File: config.mk
export PLATFORM = asap7
export DESIGN_NAME = prog_clk_divider
export DESIGN_NICKNAME = d
export VERILOG_FILES = /design/src/rtl/clk_div_pkg.sv /design/src/rtl/clk_div_chan.sv /design/src/rtl/prog_clk_divider.sv
export SDC_FILE = /design/constraint.sdc
export NUM_CORES = 1
export LEC_CHECK = 0
export BUFFER_PORTS_ARGS = -buffer_cell BUFx2_ASAP7_75t_R
export CAP_MARGIN = 20
export CORE_MARGIN = 1
export CORE_UTILIZATION = 40
export CORNER = WC
export DETAILED_ROUTE_END_ITERATION = 6
export PLACE_DENSITY = 0.55
export SYNTH_ARGS = -nofsm -noshare
export SYNTH_HDL_FRONTEND = slang
export SYNTH_SLANG_ARGS = --single-unit
File: constraint.sdc
# times in ps, capacitances in fF
create_clock -name clk_in -period 2740 [get_ports clk_in]
set_input_delay 137 -clock clk_in [delete_from_list [all_inputs] [get_ports clk_in]]
set_output_delay 137 -clock clk_in [all_outputs]
set_load 0.5 [all_outputs]
File: src/rtl/clk_div_pkg.sv
// Shared helpers for the programmable clock divider: channel-index width
// and divisor clamping.
package clk_div_pkg;

  function automatic int calc_chw(input int n);
    return (n > 1) ? $clog2(n) : 1;
  endfunction

  // A zero divisor has no meaning; it is stored as the fastest legal rate.
  function automatic int unsigned clamp_div(input int unsigned d);
    return (d == 0) ? 1 : d;
  endfunction

endpackage

File: src/rtl/clk_div_chan.sv
// One divider channel: counter, active/pending divisor, divided clock and
// a toggle strobe, all registered.
module clk_div_chan
  import clk_div_pkg::*;
#(
  parameter int WIDTH     = 16,
  parameter int RESET_DIV = 100
) (
  input  logic             clk_in,
  input  logic             rst,
  input  logic             run_i,
  input  logic             upd_i,
  input  logic [WIDTH-1:0] upd_div_i,
  output logic             pend_o,
  output logic             clk_o,
  output logic             tick_o
);

  localparam logic [WIDTH-1:0] DIV_RST = WIDTH'(RESET_DIV);
  localparam logic [WIDTH-1:0] ONE     = WIDTH'(1);

  logic [WIDTH-1:0] cnt_q, cnt_d;
  logic [WIDTH-1:0] div_a_q, div_a_d;
  logic [WIDTH-1:0] div_p_q, div_p_d;
  logic             pend_q, pend_d;
  logic             clk_q, clk_d;
  logic             tick_q, tick_d;
  logic             terminal;

  assign terminal = (cnt_q == div_a_q - ONE);

  // A new divisor only takes effect on a half-period boundary (or at once
  // when stopped), so no half-period is ever cut short.
  always_comb begin
    cnt_d   = cnt_q;
    div_a_d = div_a_q;
    div_p_d = div_p_q;
    pend_d  = pend_q;
    clk_d   = clk_q;
    tick_d  = 1'b0;
    if (!run_i) begin
      cnt_d = '0;
      clk_d = 1'b0;
      if (pend_q) begin
        div_a_d = div_p_q;
        pend_d  = 1'b0;
      end
    end else if (terminal) begin
      cnt_d  = '0;
      clk_d  = ~clk_q;
      tick_d = 1'b1;
      if (pend_q) begin
        div_a_d = div_p_q;
        pend_d  = 1'b0;
      end
    end else begin
      cnt_d = cnt_q + ONE;
    end
    // Acceptance requires pend_q == 0, so it never collides with an apply.
    if (upd_i && !pend_q) begin
      div_p_d = upd_div_i;
      pend_d  = 1'b1;
    end
  end

  always_ff @(posedge clk_in or posedge rst) begin
    if (rst) begin
      cnt_q   <= '0;
      div_a_q <= DIV_RST;
      div_p_q <= DIV_RST;
      pend_q  <= 1'b0;
      clk_q   <= 1'b0;
      tick_q  <= 1'b0;
    end else begin
      cnt_q   <= cnt_d;
      div_a_q <= div_a_d;
      div_p_q <= div_p_d;
      pend_q  <= pend_d;
      clk_q   <= clk_d;
      tick_q  <= tick_d;
    end
  end

  assign pend_o = pend_q;
  assign clk_o  = clk_q;
  assign tick_o = tick_q;

endmodule

File: src/rtl/prog_clk_divider.sv
// Multi-channel programmable clock divider: config decode, ready mux and
// one independent divider instance per channel.
module prog_clk_divider
  import clk_div_pkg::*;
#(
  parameter int CHANNELS  = 4,
  parameter int WIDTH     = 16,
  parameter int RESET_DIV = 100
) (
  input  logic                            clk_in,
  input  logic                            rst,
  input  logic [CHANNELS-1:0]             run_en,
  input  logic                            cfg_valid,
  input  logic [calc_chw(CHANNELS)-1:0]   cfg_chan,
  input  logic [WIDTH-1:0]                cfg_div,
  output logic                            cfg_ready,
  output logic [CHANNELS-1:0]             clk_out,
  output logic [CHANNELS-1:0]             tick
);

  localparam int CHW = calc_chw(CHANNELS);

  logic [CHANNELS-1:0] pend;
  logic [CHANNELS-1:0] upd;
  logic [WIDTH-1:0]    div_clamped;

  assign div_clamped = WIDTH'(clamp_div(32'(cfg_div)));

  // Handshake: an update transfers when cfg_valid && cfg_ready; an index
  // beyond the last channel always reads ready and is dropped.
  always_comb begin
    cfg_ready = 1'b1;
    upd       = '0;
    for (int i = 0; i < CHANNELS; i++) begin
      if (cfg_chan == CHW'(i)) begin
        cfg_ready = ~pend[i];
        upd[i]    = cfg_valid & ~pend[i];
      end
    end
  end

  for (genvar g = 0; g < CHANNELS; g++) begin : g_chan
    clk_div_chan #(
      .WIDTH     (WIDTH),
      .RESET_DIV (RESET_DIV)
    ) u_chan (
      .clk_in    (clk_in),
      .rst       (rst),
      .run_i     (run_en[g]),
      .upd_i     (upd[g]),
      .upd_div_i (div_clamped),
      .pend_o    (pend[g]),
      .clk_o     (clk_out[g]),
      .tick_o    (tick[g])
    );
  end

endmodule

==> reports/metrics.csv <==
metric,value,unit
tns,0,ps
tritoncts,done,
area_growth,10.9,%
crit_buf_inv,0,
endpoint_kind,register,
grt_max_degree,73,
path_max_fanout,32,
worst_slew_pin_slew,234,ps
clock_latency,146,ps
drv_cap,0,
core,426,µm²
cts_hold_buf,0,
worstSetupPathType,reg2reg,
period_share,26.8,%
antenna_cells,0,
die_w,22.8,µm
cp.arrival,838,ps
endpoint,g_chan[3].u_chan.div_a_q[12],
final_layout_size_suffix_gt1_share,31.0,%
fmax,1.36,GHz
ios,34,
fillCellCount,2169,
setup_viol,0,
die_area,518,µm²
ys_ff_latch,204,
num_rows,76,
p_int,0.143,mW
drc_errors,0,
numCtsBuffers,27,
synthesis.area,172,µm²
p_leak,1830,nW
clkPwrFrac,31.2,%
regToRegEndpoint,g_chan[3].u_chan.div_a_q[12],
crit-reg2reg-launch,g_chan[3].u_chan.div_a_q[0],
synthDistinctLibCells,43,
power.density,1090,nW/µm²
vias,10713,
startpoint_type,register,
p_sw,0.0631,mW
reg2reg_depth,7,
cp_top_family,simple AND/OR/NAND/NOR gates,
synthArstFlopShare,100,%
grt_pass1_vias,9822,
clock_sinks,204,
synthCells,1121,
comb_power_share,26.5,%
relSlewSlack,26.9,%
cp.depth,7,
cts_resized,0,
slew_viol_final,0,
synth_area_per_cell,0.154,µm²
grtUsageTotal,7.45,%
dp_hpwl,2170,µm
critPathRequiredTime,2846,ps
cp_cell_sequence,AND4x1 > AND4x1 > XNOR2x2 > AOI211x1 > OA31x2 > NOR2x2 > AOI21x1,
setup_ws,2007,ps
yosys_warnings,1,
cts.reportedPaths.clkPinSlew,23,ps
switching_share,30.3,%
ys_seq_area_share,44.8,%
firstDrtPassIters,3,
rrSetupSlack,2007,ps
initial_core_util,40.5,%
status,"finished, final reports clean",
critPathMaxStageDelay,126,ps
grt_pass1_wl,5070,µm
timing_hold_violations_final,0,
grt_setup_unrepaired,false,
hold_path.class,in2reg,
cts_root_buf,BUFx4,
cts_buffer_depth,3,
die_y,22.8,µm
place_worst_setup_slack,2015,ps
overflow,0,
synth_flop_cell,DFFASRHQNx1,
gp_congestion,0.548,
routed_wl,3140,µm
drt-initial-drc-count,228,
h-tree-depth,1,
cpMostUsedCell,AND4x1,
crit_slowest_cell,AND4x1,
wire_per_inst,2.09,µm
port-buffer-count,33,
post-cts-setup-buffers,0,
peakVddDrop,0.000431,V
via_per_inst,7.13,
finalNetCount,1356,
pwr-share-seq,42.3,%
crit_start,g_chan[3].u_chan.div_a_q[0],
ant_nets,0,
final_cell_mix,"204 x DFFASRHQNx1, 204 x TIEHIx1, 114 x NAND2x1, 96 x AND2x2, 89 x OA21x2",
finClkSkew,10.6,ps
period_minus_slack,733,ps
==> metal layers <==
metal  up-vias  wire length (µm)  GRT usage (%)
M2        6266              1390           18.8
M6           0                 0              0
M7           -                 0              0
M3         291              1510           14.6
M5           0               111           1.78
M4          63               124           1.37
M1        4093                 -              -
==> Yosys cell counts, types with 2 or more instances <==
cell	instances	area, µm²
OAI21x1	28	3.27
OR5x1	11	1.28
AOI22x1	49	7.14
AO211x2	3	0.700
AND4x2	2	0.233
XOR2x2	37	5.93
BUFx4f	5	0.583
AND3x1	63	5.51
BUFx3	10	0.875
OA211x2	7	0.816
NAND2x1	114	9.97
OR2x2	26	2.27
AO221x1	3	0.437
MAJx2	2	0.262
NOR3x1	8	1.28
AND5x1	7	0.816
BUFx2	48	3.50
NOR2x1	20	1.75
AO21x1	21	1.84
NAND3x1	8	1.28
OA21x2	89	9.08
INVx1	59	2.58
AND4x1	43	4.39
AND2x2	96	8.40
OAI22x1	2	0.292
OR4x1	15	1.53
BUFx6f	2	0.292
AOI211x1	10	1.75
DFFASRHQNx1	204	77.3
OR3x1	37	3.24
XNOR2x2	56	8.98
AOI21x1	24	2.80
AO32x1	2	0.233
==> stage by stage <==
step | power (mW) | cells | util (%) | hold WS, ps | area, µm²
final | 0.208 | 1502 | 44.9 | 21.1 | 191
after global routing | 0.216 | 1502 | 44.9 | 5.88 | 191
after CTS | 0.210 | 1502 | 44.9 | 10.6 | 191
after detailed placement | 0.144 | 1454 | 43.2 | 85.7 | 184
after global placement | 0.144 | 1454 | 43.2 | 85.7 | 184
after floorplan | 0.139 | 1324 | - | 83.6 | 181
==> cells by family (layout without fill, tap and decap cells) <==
family / Yosys count / count (layout) / share of synthesized area (%)
buffers and inverters: 124 / 150 / 4.54
adder cells (fa/ha/maj): 2 / 2 / 0.152
other: 1 / 204 / 0.0254
AND/OR/NAND/NOR: 455 / 455 / 24.9
XOR/XNOR: 94 / 94 / 8.75
AO/OA/AOI/OAI: 241 / 241 / 16.8
flip-flops: 204 / 204 / 44.8
==> area by class of cell <==
class                   instances  area, µm²  area share (%)
flip-flops and latches        204       77.3            40.4
multi-input cells             792       87.2            45.6
tie cells                     204       8.92            4.67
clock buffers                  45       7.22            3.77
inverters                      59       2.62            1.37
repair buffers                 43       3.22            1.69
clock inverters                 3      0.219           0.114
well taps                     152       4.43            2.32
==> state kept, by name (all words and copies together) (netlist names) <==
| signal | cells |
|---|---|
| g_chan.u_chan.pend_o | 4 |
| g_chan.u_chan.div_a_q | 64 |
| g_chan.u_chan.tick_o | 4 |
| g_chan.u_chan.div_p_q | 64 |
| g_chan.u_chan.cnt_q | 64 |
| g_chan.u_chan.clk_o | 4 |
==> power groups by stage <==
stage	logic [mW]	clock network [mW]	registers [mW]
after floorplan	0.0534	0	0.0856
after global placement	0.0544	0	0.0892
final	0.0551	0.0648	0.0880
after global routing	0.0581	0.0691	0.0892
after CTS	0.0552	0.0664	0.0880
after detailed placement	0.0551	0	0.0890
==> worst min path at each step <==
stage,slack [ps],cells after the start,to,start
global placement,86,1,g_chan[1].u_chan.div_a_q[14],g_chan[1].u_chan.div_p_q[14]
CTS,11,2,g_chan[1].u_chan.tick_o,run_en[1]
detailed placement,86,1,g_chan[2].u_chan.div_a_q[13],g_chan[2].u_chan.div_p_q[13]
finish,21,2,g_chan[1].u_chan.tick_o,run_en[1]
floorplan,84,1,g_chan[2].u_chan.div_a_q[0],g_chan[2].u_chan.div_p_q[0]
global route,6,2,g_chan[1].u_chan.tick_o,run_en[1]
Power figures use the tool's default switching activity.
